**src/rtl/hdr_shift_sched_pkg.sv**
```systemverilog
// rtl/hdr_shift_sched_pkg.sv - shared tag layout and state encoding for the head/meta shift scheduler
package hdr_shift_sched_pkg;

   localparam int TAG_WIDTH     = 3;
   localparam int TAG_VALID_BIT = 2;
   localparam int TAG_SHIFT_BIT = 1;
   localparam int TAG_FIRST_BIT = 0;

   typedef enum logic [1:0] {
      ST_IDLE,
      ST_FIRST,
      ST_DATA,
      ST_DONE
   } shift_sched_state_t;

   // A single-beat pass still needs a one-bit counter.
   function automatic int cnt_width(input int n);
      return (n > 1) ? $clog2(n) : 1;
   endfunction

endpackage

```
**src/rtl/hdr_shift_pass_calc.sv**
```systemverilog
// rtl/hdr_shift_pass_calc.sv - per-side pass amount (min of remainder and pass limit) and the remainder after that pass
module hdr_shift_pass_calc
   import hdr_shift_sched_pkg::*;
#(
   parameter int LEN_WIDTH   = 10,
   parameter int SHIFT_WIDTH = 5,
   parameter int MAX_AMT     = 31
) (
   input  logic [LEN_WIDTH-1:0]   i_rem,
   output logic [SHIFT_WIDTH-1:0] o_amt,
   output logic [LEN_WIDTH-1:0]   o_rem_next
);

   logic [LEN_WIDTH-1:0] max_len;

   assign max_len = LEN_WIDTH'(MAX_AMT);

   // The amount never exceeds the remainder, so the subtraction cannot wrap.
   always_comb begin
      if (i_rem > max_len) begin
         o_amt = SHIFT_WIDTH'(MAX_AMT);
      end else begin
         o_amt = SHIFT_WIDTH'(i_rem);
      end
      o_rem_next = i_rem - LEN_WIDTH'(o_amt);
   end

endmodule

```
**src/rtl/hdr_shift_sched.sv**
```systemverilog
// rtl/hdr_shift_sched.sv - splits a head/meta shift request into passes and tags the beat stream of each pass
module hdr_shift_sched
   import hdr_shift_sched_pkg::*;
#(
   parameter int HEAD_CANDI_NUM   = 32,
   parameter int META_CANDI_NUM   = 16,
   parameter int HEAD_SHIFT_WIDTH = 5,
   parameter int META_SHIFT_WIDTH = 4,
   parameter int LEN_WIDTH        = 10,
   parameter int NUM_BEATS        = 4
) (
   input  logic                        i_clk,
   input  logic                        i_rst_n,
   input  logic                        i_req_valid,
   output logic                        o_req_ready,
   input  logic [LEN_WIDTH-1:0]        i_req_head_len,
   input  logic [LEN_WIDTH-1:0]        i_req_meta_len,
   input  logic                        i_beat_valid,
   output logic                        o_tag_valid,
   output logic                        o_tag_shift,
   output logic                        o_tag_first,
   output logic [HEAD_SHIFT_WIDTH-1:0] o_headShift,
   output logic [META_SHIFT_WIDTH-1:0] o_metaShift,
   output logic                        o_busy,
   output logic                        o_done
);

   localparam int                   CNT_WIDTH = cnt_width(NUM_BEATS);
   localparam logic [CNT_WIDTH-1:0] LAST_BEAT = CNT_WIDTH'(NUM_BEATS - 1);

   shift_sched_state_t          state_q, state_d;
   logic [LEN_WIDTH-1:0]        rem_h_q, rem_h_d;
   logic [LEN_WIDTH-1:0]        rem_m_q, rem_m_d;
   logic [HEAD_SHIFT_WIDTH-1:0] hs_q, hs_d;
   logic [META_SHIFT_WIDTH-1:0] ms_q, ms_d;
   logic [CNT_WIDTH-1:0]        cnt_q, cnt_d;

   logic [LEN_WIDTH-1:0]        calc_h_in, calc_m_in;
   logic [LEN_WIDTH-1:0]        h_rem_next, m_rem_next;
   logic [HEAD_SHIFT_WIDTH-1:0] h_amt;
   logic [META_SHIFT_WIDTH-1:0] m_amt;
   logic [TAG_WIDTH-1:0]        tag;
   logic                        active;

   // In IDLE the calculators see the incoming request so the first pass amounts load on accept.
   assign calc_h_in = (state_q == ST_IDLE) ? i_req_head_len : rem_h_q;
   assign calc_m_in = (state_q == ST_IDLE) ? i_req_meta_len : rem_m_q;

   hdr_shift_pass_calc #(
      .LEN_WIDTH  (LEN_WIDTH),
      .SHIFT_WIDTH(HEAD_SHIFT_WIDTH),
      .MAX_AMT    (HEAD_CANDI_NUM - 1)
   ) u_head_calc (
      .i_rem     (calc_h_in),
      .o_amt     (h_amt),
      .o_rem_next(h_rem_next)
   );

   hdr_shift_pass_calc #(
      .LEN_WIDTH  (LEN_WIDTH),
      .SHIFT_WIDTH(META_SHIFT_WIDTH),
      .MAX_AMT    (META_CANDI_NUM - 1)
   ) u_meta_calc (
      .i_rem     (calc_m_in),
      .o_amt     (m_amt),
      .o_rem_next(m_rem_next)
   );

   always_ff @(posedge i_clk or negedge i_rst_n) begin
      if (!i_rst_n) begin
         state_q <= ST_IDLE;
         rem_h_q <= '0;
         rem_m_q <= '0;
         hs_q    <= '0;
         ms_q    <= '0;
         cnt_q   <= '0;
      end else begin
         state_q <= state_d;
         rem_h_q <= rem_h_d;
         rem_m_q <= rem_m_d;
         hs_q    <= hs_d;
         ms_q    <= ms_d;
         cnt_q   <= cnt_d;
      end
   end

   always_comb begin
      state_d = state_q;
      rem_h_d = rem_h_q;
      rem_m_d = rem_m_q;
      hs_d    = hs_q;
      ms_d    = ms_q;
      cnt_d   = cnt_q;
      case (state_q)
         ST_IDLE: begin
            if (i_req_valid) begin
               rem_h_d = i_req_head_len;
               rem_m_d = i_req_meta_len;
               hs_d    = h_amt;
               ms_d    = m_amt;
               if ((i_req_head_len == '0) && (i_req_meta_len == '0)) begin
                  state_d = ST_DONE;
               end else begin
                  state_d = ST_FIRST;
               end
            end
         end
         ST_FIRST: begin
            // Here the calculators see rem_*_q, so their amounts equal hs_q/ms_q.
            if (i_beat_valid) begin
               rem_h_d = h_rem_next;
               rem_m_d = m_rem_next;
               cnt_d   = '0;
               state_d = ST_DATA;
            end
         end
         ST_DATA: begin
            if (i_beat_valid) begin
               if (cnt_q == LAST_BEAT) begin
                  cnt_d = '0;
                  if ((rem_h_q != '0) || (rem_m_q != '0)) begin
                     hs_d    = h_amt;
                     ms_d    = m_amt;
                     state_d = ST_FIRST;
                  end else begin
                     state_d = ST_DONE;
                  end
               end else begin
                  cnt_d = cnt_q + CNT_WIDTH'(1);
               end
            end
         end
         ST_DONE: begin
            state_d = ST_IDLE;
         end
         default: begin
            state_d = ST_IDLE;
         end
      endcase
   end

   assign active = (state_q == ST_FIRST) || (state_q == ST_DATA);

   always_comb begin
      tag = '0;
      if (active) begin
         tag[TAG_VALID_BIT] = i_beat_valid;
         tag[TAG_SHIFT_BIT] = i_beat_valid;
         tag[TAG_FIRST_BIT] = i_beat_valid && (state_q == ST_FIRST);
      end
   end

   assign o_tag_valid = tag[TAG_VALID_BIT];
   assign o_tag_shift = tag[TAG_SHIFT_BIT];
   assign o_tag_first = tag[TAG_FIRST_BIT];
   assign o_headShift = active ? hs_q : '0;
   assign o_metaShift = active ? ms_q : '0;
   assign o_req_ready = (state_q == ST_IDLE);
   assign o_busy      = (state_q != ST_IDLE);
   assign o_done      = (state_q == ST_DONE);

endmodule

```
**config.mk**
```make
export PLATFORM = ihp-sg13g2
export DESIGN_NAME = hdr_shift_sched
export DESIGN_NICKNAME = d
export VERILOG_FILES = /design/src/rtl/hdr_shift_sched_pkg.sv /design/src/rtl/hdr_shift_pass_calc.sv /design/src/rtl/hdr_shift_sched.sv
export SDC_FILE = /design/constraint.sdc
export NUM_CORES = 1
export LEC_CHECK = 0
export CORE_ASPECT_RATIO = 0.7
export CORE_MARGIN = 35
export CORE_UTILIZATION = 25
export DETAILED_ROUTE_END_ITERATION = 7
export DONT_BUFFER_PORTS = 1
export GPL_ROUTABILITY_DRIVEN = 0
export MAX_ROUTING_LAYER = Metal4
export PLACE_DENSITY_LB_ADDON = 0.3
export SYNTH_ARGS = -nofsm -noshare
export SYNTH_HDL_FRONTEND = slang
export SYNTH_SLANG_ARGS = --single-unit
```
**constraint.sdc**
```tcl
create_clock -name i_clk -period 3.7 [get_ports i_clk]
set_input_delay 0 -clock i_clk [delete_from_list [all_inputs] [get_ports i_clk]]
set_output_delay 0 -clock i_clk [all_outputs]
set_load 0.01 [all_outputs]
```
**ihp-sg13g2_excerpts/config.mk**
```make
# From ihp-sg13g2/config.mk (excerpt)
# The design's config.mk overrides what is set with ?=.
export DONT_USE_CELLS += \
sg13g2_lgcp_1 \
sg13g2_sighold \
sg13g2_slgcp_1 \
sg13g2_dfrbp_2
export IO_PLACER_V ?= Metal2
export IO_PLACER_H ?= Metal3
export MIN_ROUTING_LAYER    ?= Metal2
export MAX_ROUTING_LAYER    ?= Metal5
```
**ihp-sg13g2_excerpts/tech.lef**
```lef
# From ihp-sg13g2/lef/sg13g2_tech.lef (excerpt)
LAYER Metal1
  TYPE ROUTING ;
  DIRECTION HORIZONTAL ;
  PITCH 0.42 ;
  WIDTH 0.16 ;
END Metal1
LAYER Metal2
  TYPE ROUTING ;
  DIRECTION VERTICAL ;
  PITCH 0.48 ;
  WIDTH 0.20 ;
END Metal2
LAYER Metal3
  TYPE ROUTING ;
  DIRECTION HORIZONTAL ;
  PITCH 0.42 ;
  WIDTH 0.20 ;
END Metal3
LAYER Metal4
  TYPE ROUTING ;
  DIRECTION VERTICAL ;
  PITCH 0.48 ;
  WIDTH 0.20 ;
END Metal4
LAYER Metal5
  TYPE ROUTING ;
  DIRECTION HORIZONTAL ;
  PITCH 0.42 ;
  WIDTH 0.20 ;
END Metal5
# From ihp-sg13g2/lef/sg13g2_stdcell.lef (excerpt)
SITE CoreSite
  CLASS CORE ;
  SIZE 0.48 BY 3.78 ;
END CoreSite
```
**ihp-sg13g2_excerpts/setRC.tcl**
```tcl
# From ihp-sg13g2/setRC.tcl (excerpt)
# Resistance in kohm and capacitance in pF, per um of wire. Final timing uses extracted values instead.
set_layer_rc -layer Metal2 -resistance 2.53519E-03 -capacitance 1.69121E-04
set_layer_rc -layer Metal3 -resistance 1.54329E-03 -capacitance 1.82832E-04
set_layer_rc -layer Metal4 -resistance 6.31424E-04 -capacitance 1.66454E-04
set_layer_rc -layer Metal5 -resistance 6.84051E-04 -capacitance 8.57431E-05
set_wire_rc -signal -resistance 2.07259E-03 -capacitance 1.73072E-04
set_wire_rc -clock -resistance 2.48603E-03 -capacitance 1.44812E-04
```
**ihp-sg13g2_excerpts/cells.lib**
```liberty
/* Excerpt of the cell library that the flow read, with its values unchanged. Cells: for some kinds
   of gate, the type with the most instances after synthesis of run 1. Some cells of the worst setup
   path after layout of run 1 are included. Some of that path's arcs have their delay table, in
   full. The other tables are samples, cut to their first index points. Everything else is left out.
   */
/* ihp-sg13g2/lib/sg13g2_stdcell_typ_1p20V_25C.lib */
library (sg13g2_stdcell_typ_1p20V_25C) {
  delay_model : table_lookup;
  capacitive_load_unit (1,pf);
  leakage_power_unit : "1pW";
  time_unit : "1ns";
  voltage_unit : "1V";
  nom_temperature : 25;
  nom_voltage : 1.2;
  operating_conditions (sg13g2_stdcell_typ_1p20V_25C) {
    process : 1;
    temperature : 25;
    voltage : 1.2;
  }
  lu_table_template (TIMING_DELAY_7x7ds1) {
    variable_1 : input_net_transition;
    variable_2 : total_output_net_capacitance;
  }
  power_lut_template (passive_POWER_7x1ds1) {
    variable_1 : input_transition_time;
  }
  cell (sg13g2_a21oi_1) {
    area : 9.072;
    cell_leakage_power : 114.477;
    pin (Y) {
      direction : "output";
      function : "!((A1*A2)+B1)";
    }
    pin (A1) {
      direction : "input";
      capacitance : 0.00301392;
    }
    pin (A2) {
      direction : "input";
      capacitance : 0.00304949;
    }
    pin (B1) {
      direction : "input";
      capacitance : 0.00287829;
    }
  }
  cell (sg13g2_and4_2) {
    area : 16.3296;
    pin (X) {
      direction : "output";
      function : "(A*B*C*D)";
      timing () {
        related_pin : "C";
        timing_sense : positive_unate;
        timing_type : combinational;
        cell_rise (TIMING_DELAY_7x7ds1) {
          index_1 ("0.0186, 0.0966, 0.174, 0.3294, 0.6408, 1.263, 2.5074");
          index_2 ("0.001, 0.0468, 0.078, 0.1296, 0.216, 0.36, 0.6");
          values ( \
            "0.164102, 0.26281, 0.310518, 0.384186, 0.50492, 0.704782, 1.03735", \
            "0.193103, 0.292539, 0.340481, 0.414482, 0.535171, 0.735165, 1.06751", \
            "0.216531, 0.317117, 0.364783, 0.438867, 0.559717, 0.759816, 1.09211", \
            "0.254728, 0.358528, 0.406767, 0.480894, 0.602009, 0.801888, 1.13449", \
            "0.314731, 0.423901, 0.473836, 0.548206, 0.669364, 0.869569, 1.20195", \
            "0.400302, 0.522698, 0.574139, 0.648452, 0.769316, 0.97, 1.30226", \
            "0.518775, 0.662981, 0.719697, 0.79917, 0.922077, 1.12172, 1.45368" \
          );
        }
      }
    }
    pin (A) {
      direction : "input";
      capacitance : 0.00237367;
    }
    pin (B) {
      direction : "input";
      capacitance : 0.00249258;
    }
    pin (C) {
      direction : "input";
      capacitance : 0.00249039;
    }
    pin (D) {
      direction : "input";
      capacitance : 0.0024971;
    }
  }
  cell (sg13g2_dfrbpq_1) {
    area : 48.9888;
    cell_leakage_power : 510.516;
    pin (Q) {
      direction : "output";
      function : "IQ";
    }
    pin (CLK) {
      direction : "input";
      capacitance : 0.00276968;
      internal_power () {
        rise_power (passive_POWER_7x1ds1) {
          index_1 ("0.0186, 0.0966, 0.174");
          values ( \
            "0.0110468, 0.0106605, 0.0106869" \
          );
        }
      }
    }
    pin (D) {
      direction : "input";
      capacitance : 0.00141962;
    }
    pin (RESET_B) {
      direction : "input";
      capacitance : 0.00508666;
    }
    ff (IQ,IQN) {
      clear : "RESET_B'";
      clocked_on : "CLK";
      next_state : "D";
    }
  }
  cell (sg13g2_nand2_1) {
    area : 7.2576;
    cell_leakage_power : 81.2456;
    pin (Y) {
      direction : "output";
      function : "!(A*B)";
    }
    pin (A) {
      direction : "input";
      capacitance : 0.00288593;
    }
    pin (B) {
      direction : "input";
      capacitance : 0.00297812;
    }
  }
  cell (sg13g2_nor2_2) {
    area : 10.8864;
    pin (Y) {
      direction : "output";
      function : "!(A+B)";
      timing () {
        related_pin : "B";
        timing_sense : negative_unate;
        timing_type : combinational;
        cell_rise (TIMING_DELAY_7x7ds1) {
          index_1 ("0.0186, 0.0966, 0.174, 0.3294, 0.6408, 1.263, 2.5074");
          index_2 ("0.001, 0.0234, 0.039, 0.0648, 0.108, 0.18, 0.3");
          values ( \
            "0.0310609, 0.0993172, 0.144975, 0.219761, 0.344584, 0.552478, 0.899323", \
            "0.0515849, 0.133242, 0.179925, 0.255235, 0.380412, 0.588677, 0.935714", \
            "0.062146, 0.161613, 0.212425, 0.289809, 0.415365, 0.623506, 0.970105", \
            "0.0767924, 0.204997, 0.266687, 0.354271, 0.486423, 0.696637, 1.04305", \
            "0.0960221, 0.26652, 0.346924, 0.456857, 0.612191, 0.839146, 1.19266", \
            "0.121341, 0.34647, 0.454533, 0.599503, 0.797765, 1.07213, 1.46405", \
            "0.153764, 0.45101, 0.594452, 0.790402, 1.05603, 1.41106, 1.90204" \
          );
        }
      }
    }
    pin (A) {
      direction : "input";
      capacitance : 0.00580332;
    }
    pin (B) {
      direction : "input";
      capacitance : 0.00560432;
    }
  }
  cell (sg13g2_o21ai_1) {
    area : 9.072;
    cell_leakage_power : 126.64;
    pin (Y) {
      direction : "output";
      function : "!((A1+A2)*B1)";
    }
    pin (A1) {
      direction : "input";
      capacitance : 0.00337155;
    }
    pin (A2) {
      direction : "input";
      capacitance : 0.0033406;
    }
    pin (B1) {
      direction : "input";
      capacitance : 0.00320963;
    }
  }
}
```
### The excerpt's cells in the synthesized netlist of run 1

Cells by type
* o21ai_1: number 37, area of all instances 335.7 um2
* dfrbpq_1: number 33, area of all instances 1616.6 um2
* a21oi_1: number 32, area of all instances 290.3 um2
* nand2_1: number 27, area of all instances 196.0 um2
* and4_2: number 1, area of all instances 16.3 um2
* nor2_2: number 1, area of all instances 10.9 um2
* other types (26): number 185, area of all instances 1832.1 um2
* all cells: number 316, area of all instances 4297.9 um2

### Worst setup path after layout of run 1, arc by arc

Extracted parasitics: loads include the wires, and delays are computed at the effective capacitance, not at the whole load.

* path type: reg-to-reg
* clock arrival at the launching flip-flop: 0.1766 ns

Arcs
* dfrbpq_1: arc CLK -> Q, transitions rise -> fall, input wire delay 0.0000 ns, input transition 0.0310 ns, load 0.0333 pF, arc delay 0.2367 ns
* nor2_2: arc B -> Y, transitions fall -> rise, input wire delay 0.0006 ns, input transition 0.1074 ns, load 0.0466 pF, arc delay 0.2064 ns
* inv_2: arc A -> Y, transitions rise -> fall, input wire delay 0.0003 ns, input transition 0.2074 ns, load 0.0296 pF, arc delay 0.1179 ns
* buf_1: arc A -> X, transitions fall -> fall, input wire delay 0.0005 ns, input transition 0.0921 ns, load 0.0280 pF, arc delay 0.1503 ns
* mux2_1: arc S -> X, transitions fall -> fall, input wire delay 0.0003 ns, input transition 0.0929 ns, load 0.0212 pF, arc delay 0.1967 ns
* o21ai_1: arc B1 -> Y, transitions fall -> rise, input wire delay 0.0004 ns, input transition 0.0904 ns, load 0.0211 pF, arc delay 0.1338 ns
* and4_2: arc C -> X, transitions rise -> rise, input wire delay 0.0003 ns, input transition 0.2343 ns, load 0.0280 pF, arc delay 0.2909 ns
* mux2_1: arc S -> X, transitions rise -> fall, input wire delay 0.0005 ns, input transition 0.0922 ns, load 0.0043 pF, arc delay 0.1798 ns
* a221oi_1: arc B1 -> Y, transitions fall -> rise, input wire delay 0.0000 ns, input transition 0.0386 ns, load 0.0020 pF, arc delay 0.1110 ns

* arrival time: 1.8030 ns
* required time: 3.7390 ns
* path slack: 1.9360 ns

==> out/metrics.cfg, run 1 <==
[status]
status=completed

[yosys]
synth_ff_type=dfrbpq_1
yosysTopAreaCell=dfrbpq_1
yosysSeqAreaShare_pct=37.61
synth-warning-count=1
yosysUniqueCellTypes=32
synth_area_per_cell_um2=13.60
ys_ff_latch=33
synthCells=316
synth_top_area_share_pct=37.61
synth.top_cells.by_area=dfrbpq_1, o21ai_1, a21oi_1, mux2_1, nand2_1
yosysMostFrequentCell=o21ai_1
synth_top_cells_by_count=o21ai_1, dfrbpq_1, a21oi_1
synth_area_mm2=0.004298
syn_nets=340

[routing]
vias=2438
drt_pass1_iterations=5
routed_wirelength_um=11770
dr.first_iter.drc_count=139
drc=0
wl_per_cell_um=32.79
via_per_inst=6.791
drt.antenna.violating_nets=0

[worst_setup_path]
critical_path_class=reg2reg
worstPathMaxFanout=7
worstPathArrival_ns=1.80
cp-end-kind=register
worstPathRequired_ns=3.74
start_kind=register

[timing]
fin_tns_setup_ns=0
slew_headroom_pct=88.55
hold_viol_final=0
fin_crit_sh_pct=47.68
worstMarginPinSlew_ns=0.2870
setup_viol=0
period_needed_ns=1.764
drv_fanout=0
slew_violations=0
clock_skew_ns=0.005799
rsz0062_at_grt=false
fmax_mhz=566.9
fin_ws_ns=1.936

[final_layout]
area_delta_synth_final_pct=13.21
layout-drive-gt1-share_pct=4.457
n_fill_cell=1142
n_antenna_cell=0
num-nets-final=378

[clock_tree]
clockBufferDepth=2
cts_buffers=9
cts-root-buf=buf_8
post-cts-setup-buffer-count=0
clock_sinks=33
cts_tree=built
clkTransAtPathRegs_ns=0.03
clk_latency_ns=0.18
htree_levels=3

[global_routing]
grt_pass1_vias=2552
antenna_found_initial=0
grt_pass1_wl_um=17470
grt_max_degree=34
track_usage_pct=5.393
grt_overflow_total=0

[power_and_ir_drop]
intPower_mw=1.156
p_sw_uw=692.7
vdd_drop_max_uv=2719
p_comb_share_pct=42.0
switching_share_pct=37.46
p_leak_nw=749.2
p_seq_share_pct=41.7
clockPowerShare_pct=16.3
power_density_mw_per_mm2=380.0

[placed_design]
pre_cts_ws_ns=1.964
hpwlAfterDp_um=8937
io_buffers=0

[floorplan]
taps=0
rows=28
boundaryPins=39
placeableCoreArea_mm2=0.01656
die_width_um=226.7
chipHeight_um=179.7
start_util_pct=25.95
die_area_mm2=0.04074

[min_path]
hold_path.class=in2reg

[job]
max_cap_viol_count=0

## power by group through the flow
stage / registers [mW] / clock network, mW / logic (mW)
final: 0.770 / 0.302 / 0.777
after global routing: 0.781 / 0.322 / 0.869
after CTS: 0.769 / 0.306 / 0.780
after detailed placement: 0.772 / 0 / 0.756
after global placement: 0.772 / 0 / 0.760
after floorplan: 0.741 / 0 / 0.581
## cell usage in the layout (no fill, tap or decap)
cell	count
and2_1	13
or4_1	1
a21o_1	9
nand3_1	9
mux2_1	12
buf_8	9
or3_1	5
nor4_1	8
inv_2	2
dfrbpq_1	33
a21oi_1	32
nand2b_1	8
buf_1	28
nor4_2	1
a22oi_1	12
nor3_1	20
nor2_1	27
xor2_1	1
nor2_2	1
nand3b_1	2
dlygate4sd3_1	16
o21ai_1	37
nand2_1	27
nand4_1	4
and3_2	1
nor3_2	1
and4_2	1
or2_1	3
and3_1	5
inv_1	25
nor2b_1	3
a221oi_1	3
## logic make-up after synthesis
logic type                Yosys count  share of synthesized area, %
and+or+nand+nor                   140                         29.68
AOI/OAI and AO/OA                  93                         21.27
muxes                              12                         5.066
DFF                                33                         37.61
buffers and inverters              37                         6.037
xor gates and xnor gates            1                        0.3377
## metrics by stage
step / instance area (µm²) / utilization [%] / hold WS [ns] / cells / total power, mW
floorplan: 4298 / - / 0.09684 / 316 / 1.322
global placement: 4318 / 26.07 / 0.1304 / 322 / 1.532
detailed placement: 4318 / 26.07 / 0.1239 / 322 / 1.528
CTS: 4830 / 29.16 / 0.0003936 / 354 / 1.855
global route: 4866 / 29.38 / 0.006949 / 359 / 1.973
finish: 4866 / 29.38 / 0.008231 / 359 / 1.849
## final cells by class
type                    count  area [µm²]  area share (%)
flip-flops and latches     33        1617           33.22
inverters                  20       112.5           2.312
repair buffers             44       464.5           9.545
clock inverters             7       38.10          0.7830
clock buffers               9       212.3           4.362
multi-input cells         246        2422           49.78
## repair_timing
action,4_1_cts,5_1_grt
resized for setup,0,0
hold buffers,16,0
hold endpoints to repair,46,0
## registers in the layout, indices dropped and copies added, names as in the netlist
register  count
rem_h_q      10
rem_m_q      10
hs_q          5
ms_q          4
cnt_q         2
state_q       2
## critical path, stage by stage, from the launching register on
cell and delay, ns:
dfrbpq_1 0.24, nor2_2 0.21, inv_2 0.12, buf_1 0.15, mux2_1 0.20, o21ai_1 0.13
and4_2 0.29, mux2_1 0.18, a221oi_1 0.11
## routing by layer
metal / track usage, % / wire length (µm)
Metal2: 8.115 / 5320
Metal3: 7.468 / 6145
Metal4: 0 / 307
Metal5: - / 0
## worst paths after layout
kind / startpoint / to / slack (ns) / depth (start not counted)
hold reg to reg: hs_q[3]$_DFFE_PN0P_ / hs_q[3]$_DFFE_PN0P_ / 0.29 / 2
setup / recovery: state_q[1]$_DFFE_PN0P_ / rem_m_q[7]$_DFFE_PN0P_ / 1.94 / 8
max in group asynchronous: i_rst_n / hs_q[3]$_DFFE_PN0P_ / 2.57 / 4
min in group asynchronous: i_rst_n / rem_m_q[2]$_DFFE_PN0P_ / 0.54 / 2
hold / removal: i_beat_valid / cnt_q[1]$_DFFE_PN0P_ / 0.008 / 3
setup reg to reg: state_q[1]$_DFFE_PN0P_ / rem_m_q[7]$_DFFE_PN0P_ / 1.94 / 8
(Power assumes the default switching activity.)
==> inputs of run 2 (changes only) <==
--- a/config.mk
+++ b/config.mk
@@ -5,6 +5,7 @@
 export SDC_FILE = /design/constraint.sdc
 export NUM_CORES = 1
 export LEC_CHECK = 0
+export ABC_AREA = 1
 export CORE_ASPECT_RATIO = 0.7
 export CORE_MARGIN = 35
 export CORE_UTILIZATION = 25
==> constraint.sdc (replaced) <==
create_clock -name i_clk -period 1.4 [get_ports i_clk]
set_input_delay 0 -clock i_clk [delete_from_list [all_inputs] [get_ports i_clk]]
set_output_delay 0 -clock i_clk [all_outputs]
set_load 0.01 [all_outputs]
==> out/metrics.cfg, run 2 <==
[timing]
hold_viol_final=0  ; unchanged
setup_viol=1  ; +1
fin_hold_ws_ns=0.03404  ; +0.02580 ns
drv_fanout=0  ; unchanged
fin_tns_setup_ns=-0.001600  ; -0.001600 ns
fin_ws_ns=-0.001600  ; -1.938 ns
fin_crit_sh_pct=100.1  ; +52 points
period_needed_ns=1.402  ; -0.3624 ns
clock_skew_ns=0.005195  ; -0.0006040 ns
slew_violations=0  ; unchanged
slew_headroom_pct=88.33  ; -0.22 points
fmax_mhz=713.5  ; +26%
worstMarginPinSlew_ns=0.2926  ; +0.005615 ns
rsz0062_at_grt=true

[yosys]
yosysTopAreaCell=dfrbpq_1
synth_top_cells_by_count=nand2_1, inv_1, nor2_1, o21ai_1, dfrbpq_1
yosysUniqueCellTypes=26  ; -19%
ys_ff_latch=33  ; unchanged
syn_nets=355  ; +4.4%
yosysSeqAreaShare_pct=39.17  ; +1.6 points
synth-warning-count=1  ; unchanged
synth_top_area_share_pct=39.17  ; +1.6 points
yosysMostFrequentCell=nand2_1
synth_area_mm2=0.004128  ; -4.0%
synth.top_cells.by_area=dfrbpq_1, nand2_1, o21ai_1, a21oi_1, inv_1
synthCells=331  ; +4.7%
synth_ff_type=dfrbpq_1
synth_area_per_cell_um2=12.47  ; -8.3%

[worst_setup_path]
rr_startpoint=state_q[1]$_DFFE_PN0P_
worst_path_largest_cell_delay_ns=0.19  ; -0.10 ns
worstPathArrival_ns=1.46  ; -0.34 ns
worstPathMaxFanout=8  ; +1
cp-end-kind=register
critical_path_class=reg2reg
worstPathRequired_ns=1.46  ; -2.28 ns
worstReg2RegEnd=rem_h_q[8]$_DFFE_PN0P_
crit_start=state_q[1]$_DFFE_PN0P_
regToRegSetupSlack_ns=-0.002  ; -1.94 ns
crit_path_cell_trace=nor2_2 > buf_8 > buf_16 > nand2_2 > o21ai_1 > nand2_1 > nor2b_1 > nand2_2 > nand3_1 > nor3_2 > nor2b_2 > nand2_2 > nand2_2 > nand2_2
ff2ff_path_depth=14  ; +6
start_kind=register
cp_common_cell=nand2_2
endpoint=rem_h_q[8]$_DFFE_PN0P_
cpMaxStageDelayCell=dfrbpq_2

[routing]
vias=2397  ; -1.7%
routed_wirelength_um=11410  ; -3.1%
via_per_inst=5.818  ; -14%
wl_per_cell_um=27.70  ; -16%
metal4_length_um=212  ; -31%
drt-metal2-wl_um=5456  ; +2.6%
drt.antenna.violating_nets=0  ; unchanged
drt_pass1_iterations=4  ; -1
wl_metal3_um=5743  ; -6.5%
dr.first_iter.drc_count=107  ; -23%
drc=0  ; unchanged

[global_routing]
grt_pass1_wl_um=16440  ; -5.9%
grt_pass1_vias=2511  ; -1.6%
grt_overflow_total=0  ; unchanged
use_metal2_pct=7.548  ; -0.57 points
antenna_found_initial=0  ; unchanged
grt_max_degree=34  ; unchanged
gr-max-usage-layer=Metal2
track_usage_pct=5.096  ; -0.30 points
gr-usage-metal4_pct=0  ; unchanged
grtUsagemetal3_pct=7.145  ; -0.32 points

[floorplan]
chipHeight_um=177.5  ; -1.2%
boundaryPins=39  ; unchanged
die_area_mm2=0.03969  ; -2.6%
start_util_pct=26.41  ; +0.46 points
taps=0  ; unchanged
die_width_um=223.6  ; -1.4%
rows=27  ; -3.6%
placeableCoreArea_mm2=0.01563  ; -5.6%

[placed_design]
dp.cells=364  ; +13%
postPlaceCellArea_mm2=0.004338  ; +0.46%
hpwlAfterDp_um=8472  ; -5.2%
pre_cts_ws_ns=-0.03301  ; -1.997 ns
io_buffers=0  ; unchanged

[power_and_ir_drop]
finalPower_mw=5.926  ; +220%
power_density_mw_per_mm2=1158  ; +200%
vdd_drop_max_uv=17010  ; +530%
p_leak_nw=677.0  ; -9.6%

[clock_tree]
clock_sinks=33  ; unchanged
cts_buffers=9  ; unchanged
clkTransAtPathRegs_ns=0.03  ; about the same
cts_tree=built
htree_levels=3  ; unchanged
clk_latency_ns=0.18  ; about the same
cts-root-buf=buf_8
clockBufferDepth=2  ; unchanged

[final_layout]
n_antenna_cell=0  ; unchanged
stdcell_area_mm2=0.005118  ; +5.2%
layout-drive-gt1-share_pct=16.75  ; +12 points
num-nets-final=431  ; +14%
fin_cells=412  ; +15%
utilization_pct=32.75  ; +3.4 points
final_common_cell=inv_1
final_cell_mix=inv_1, buf_1, nand2_1, o21ai_1, dfrbpq_1
largestRegisters=rem_h_q: 10 flops, rem_m_q: 10 flops, hs_q: 5 flops
area_delta_synth_final_pct=24.00

[job]
max_cap_viol_count=0  ; unchanged

[status]
violations=negative setup slack
status=complete, but fails checks

[min_path]
hold_path.class=in2reg

==> run 2: cell types whose count changed in the layout (fill, tap and decap cells not counted), moves of 8 or more <==
cell / previous run / this run
and2_1: 13 / 3
buf_1: 28 / 50
buf_2: 0 / 8
inv_1: 25 / 55
mux2_1: 12 / 1
nand2_1: 27 / 48
nand2_2: 0 / 14
nor2_2: 1 / 12
nor3_1: 20 / 5
==> run 2: what timing repair did <==
item / CTS / global route
setup buffers: 2 / 15
cloned: 0 / 0
setup endpoints to repair: 15 / 36
resized for setup: 12 / 33
pin swaps: 3 / 19
hold endpoints to repair: 43 / 0
hold buffers: 10 / 0
==> run 2: final cells by class <==
type	instances	area (µm²)
clock buffers	9	212.3
clock inverters	7	38.10
fillers	1073	10510
inverters	52	290.3
multi-input cells	234	2170
flip-flops and latches	33	1620
repair buffers	77	787.5
==> run 2: critical path, delay by kind of cell, from the launching register on <==
kind            cells  cell delay, ns
flops               1            0.19
buf+inv             2            0.18
compound gates      1            0.06
simple gates       11            0.87
==> run 2: per-layer routing <==
layer / up-vias / part of all wire [%]
Metal1: 1268 / -
Metal2: 1086 / 48
Metal3: 43 / 50
Metal4: 0 / 1.9
Metal5: - / 0
==> run 2: logic make-up after synthesis <==
logic type             after synthesis  synth area share, %
muxes                                1               0.4396
buffers and inverters               64                11.12
DFF                                 33                39.17
AOI/OAI and AO/OA                   79                18.06
and+or+nand+nor                    154                31.21
==> run 2: worst min path at each step <==
| stage | start | slack, ns | cells past startpoint | to |
|---|---|---|---|---|
| floorplan | i_beat_valid | 0.08 | 1 | state_q[0]$_DFFE_PN0P_ |
| global placement | i_beat_valid | 0.09 | 1 | state_q[0]$_DFFE_PN0P_ |
| detailed placement | i_beat_valid | 0.09 | 1 | state_q[0]$_DFFE_PN0P_ |
| CTS | i_req_head_len[8] | 0.03 | 4 | rem_h_q[8]$_DFFE_PN0P_ |
| global route | i_req_head_len[7] | 0.04 | 4 | rem_h_q[7]$_DFFE_PN0P_ |
| finish | i_req_meta_len[8] | 0.03 | 4 | rem_m_q[8]$_DFFE_PN0P_ |
==> run 2: power by group <==
group          switching, mW  internal [mW]
Clock                  0.302          0.486
Sequential             0.129           1.90
Combinational           1.86           1.25
Total                   2.29           3.63
==> inputs of run 3 (changes only) <==
--- a/config.mk
+++ b/config.mk
@@ -6,14 +6,16 @@
 export NUM_CORES = 1
 export LEC_CHECK = 0
 export ABC_AREA = 1
+export BUFFER_PORTS_ARGS = -buffer_cell sg13g2_buf_2
 export CORE_ASPECT_RATIO = 0.7
 export CORE_MARGIN = 35
 export CORE_UTILIZATION = 25
+export CTS_CLUSTER_SIZE = 7
 export DETAILED_ROUTE_END_ITERATION = 7
-export DONT_BUFFER_PORTS = 1
 export GPL_ROUTABILITY_DRIVEN = 0
 export MAX_ROUTING_LAYER = Metal4
 export PLACE_DENSITY_LB_ADDON = 0.3
+export RECOVER_POWER = 100
 export SYNTH_ARGS = -nofsm -noshare
 export SYNTH_HDL_FRONTEND = slang
 export SYNTH_SLANG_ARGS = --single-unit
==> out/metrics.cfg, run 3 (synthesis results as in run 2) <==
[clock_tree]
clockBufferDepth=2  ; unchanged
cts_tree=built
cts_buffers=9  ; unchanged
clock_sinks=33  ; unchanged
cts-root-buf=buf_8
htree_levels=3  ; unchanged
clkTransAtPathRegs_ns=0.03  ; about the same
clk_latency_ns=0.18  ; about the same

[final_layout]
utilization_pct=33.65  ; +0.89 points
layout-drive-gt1-share_pct=23.52  ; +6.8 points
area_delta_synth_final_pct=27.38
n_antenna_cell=0  ; unchanged
final_cell_mix=inv_1, nand2_1, buf_2, buf_1, o21ai_1
largestRegisters=rem_h_q: 10 flops, rem_m_q: 10 flops, hs_q: 5 flops
final_common_cell=inv_1
fin_cells=438  ; +6.3%
n_fill_cell=1077  ; +0.37%
num-nets-final=457  ; +6.0%

[placed_design]
dp.cells=399  ; +9.6%
hpwlAfterDp_um=8762  ; +3.4%
io_buffers=38  ; +38
pre_cts_ws_ns=-0.01955  ; +0.01346 ns

[floorplan]
rows=27  ; unchanged
die_area_mm2=0.03969  ; unchanged
chipHeight_um=177.5  ; unchanged
start_util_pct=26.41  ; unchanged
die_width_um=223.6  ; unchanged
boundaryPins=39  ; unchanged
taps=0  ; unchanged
placeableCoreArea_mm2=0.01563  ; unchanged

[timing]
hold_viol_final=0  ; unchanged
worstMarginPinSlew_ns=0.2545  ; -0.03818 ns
clock_skew_ns=0.003378  ; -0.001817 ns
fin_crit_sh_pct=99.98  ; -0.13 points
slew_headroom_pct=89.85  ; +1.5 points
drv_fanout=0  ; unchanged
period_needed_ns=1.400  ; -0.001845 ns
fmax_mhz=714.4  ; +0.13%
rsz0062_at_grt=true
fin_tns_setup_ns=0  ; +0.001600 ns
fin_ws_ns=0.0002449  ; +0.001845 ns
slew_violations=0  ; unchanged
setup_viol=0  ; -1

[power_and_ir_drop]
intPower_mw=3.755  ; +3.4%
power_density_mw_per_mm2=1148  ; -0.87%
p_leak_nw=669.5  ; -1.1%
switching_share_pct=37.76  ; -0.91 points
vdd_drop_max_uv=10540  ; -38%
clockPowerShare_pct=12.9  ; -0.4 points
finalPower_mw=6.035  ; +1.8%
p_comb_share_pct=53.6  ; +1.1 points
p_seq_share_pct=33.5  ; -0.7 points
p_sw_mw=2.279  ; -0.56%

[worst_setup_path]
cp_common_cell=nand2_1
regToRegSetupSlack_ns=0.0002  ; about the same
cpMaxStageDelayCell=dfrbpq_2
critical_path_class=reg2reg
path_buf_inv=2  ; unchanged
worstPathArrival_ns=1.46  ; about the same
ff2ff_path_depth=14  ; unchanged
worst_path_largest_cell_delay_ns=0.18  ; about the same
crit_path_cell_trace=nor2_2 > buf_8 > buf_8 > nand2_1 > o21ai_1 > a21oi_1 > nand2_2 > nand3_1 > nor2_1 > nand2_2 > nand2b_2 > nand2_1 > nand2_1 > nand2_1
rr_startpoint=state_q[0]$_DFFE_PN0P_
cpLargestDelayFamily=simple AND/OR/NAND/NOR gates
cp-end-kind=register
start_kind=register
worstPathRequired_ns=1.46  ; about the same
worstReg2RegEnd=rem_h_q[8]$_DFFE_PN0P_
worstPathMaxFanout=8  ; unchanged

[routing]
dr.first_iter.drc_count=95  ; -11%
drc=0  ; unchanged
wl_per_cell_um=24.79  ; -11%
vias=2449  ; +2.2%
drt_pass1_iterations=4  ; unchanged
routed_wirelength_um=10860  ; -4.9%
via_per_inst=5.591  ; -3.9%
drt.antenna.violating_nets=0  ; unchanged

[global_routing]
antenna_found_initial=0  ; unchanged
grt_pass1_vias=2544  ; +1.3%
track_usage_pct=4.973  ; -0.12 points
grt_pass1_wl_um=16030  ; -2.5%
grt_overflow_total=0  ; unchanged
grt_max_degree=9  ; -74%

[min_path]
hold_end=rem_m_q[9]$_DFFE_PN0P_
hold_path.class=in2reg
hp-start=i_req_meta_len[9]
whs_path_depth=3  ; -1

[status]
status=completed

[job]
max_cap_viol_count=0  ; unchanged

==> run 3: changes by cell type in the layout (fill, tap and decap cells not counted), moves of 3 or more <==
| cell | change |
|---|---|
| nor2_2 | -6 |
| nor2_1 | +6 |
| buf_2 | +41 |
| buf_1 | -6 |
| buf_8 | +3 |
| dlygate4sd3_1 | -9 |
==> run 3: tightest hold or removal path: stages <==
cell and delay, ns:
buf_2 0.07, nand3_1 0.04, nand2_1 0.05
==> run 3: power by group through the flow <==
stage | Combinational, mW | Sequential, mW | Clock (mW)
after detailed placement | 2.79 | 2.03 | 0
after global routing | 3.59 | 2.04 | 0.837
after CTS | 2.82 | 2.01 | 0.803
after floorplan | 1.94 | 1.99 | 0
after global placement | 2.78 | 2.02 | 0
final | 3.24 | 2.02 | 0.780
==> run 3: metrics by stage <==
stage / instance area (µm²) / hold WS, ns
after CTS: 4946 / 0.006029
after global placement: 4652 / 0.1654
after global routing: 5258 / 0.02290
after floorplan: 4128 / 0.08254
after detailed placement: 4652 / 0.1681
final: 5258 / 0.01434
==> run 3: layout make-up <==
cell class / count / area [µm²] / share of cell area [%]
multi-input combinational: 234 / 2125 / 40.41
sequential: 33 / 1620 / 30.81
timing repair buffer: 103 / 965.3 / 18.36
inverter: 52 / 297.6 / 5.659
clock buffer: 9 / 212.3 / 4.037
clock inverter: 7 / 38.10 / 0.7246
==> run 3: worst max path at each step <==
stage                                       from                endpoint  slack, ns  cells after the start
final                     state_q[0]$_DFFE_PN0P_  rem_h_q[8]$_DFFE_PN0P_     0.0002                     14
after global routing      state_q[0]$_DFFE_PN0P_  rem_h_q[7]$_DFFE_PN0P_      -0.11                     14
after CTS                 state_q[0]$_DFFE_PN0P_             o_tag_first      0.009                      9
after detailed placement  state_q[0]$_DFFE_PN0P_  rem_m_q[5]$_DFFE_PN0P_      -0.02                     14
after global placement    state_q[0]$_DFFE_PN0P_  rem_h_q[8]$_DFFE_PN0P_       0.01                     13
after floorplan           state_q[0]$_DFFE_PN0P_  rem_m_q[9]$_DFFE_PN0P_       0.07                     13
==> run 3: per-layer routing <==
layer   vias up  GRT usage [%]  routed length (µm)  share of wire [%]
Metal3       49          7.077                5582                 51
Metal2     1077          7.230                5027                 46
Metal4        0              0                 249                2.3
Metal5        -              -                   0                  0
Metal1     1323              -                   -                  -
==> run 3: timing repair <==
action	CTS	global route
pin swaps	1	13
endpoints found under the hold margin	1	0
resized for setup	2	45
endpoints found under the setup margin	11	32
gates cloned	0	0
hold buffers	1	0
setup buffers	3	22
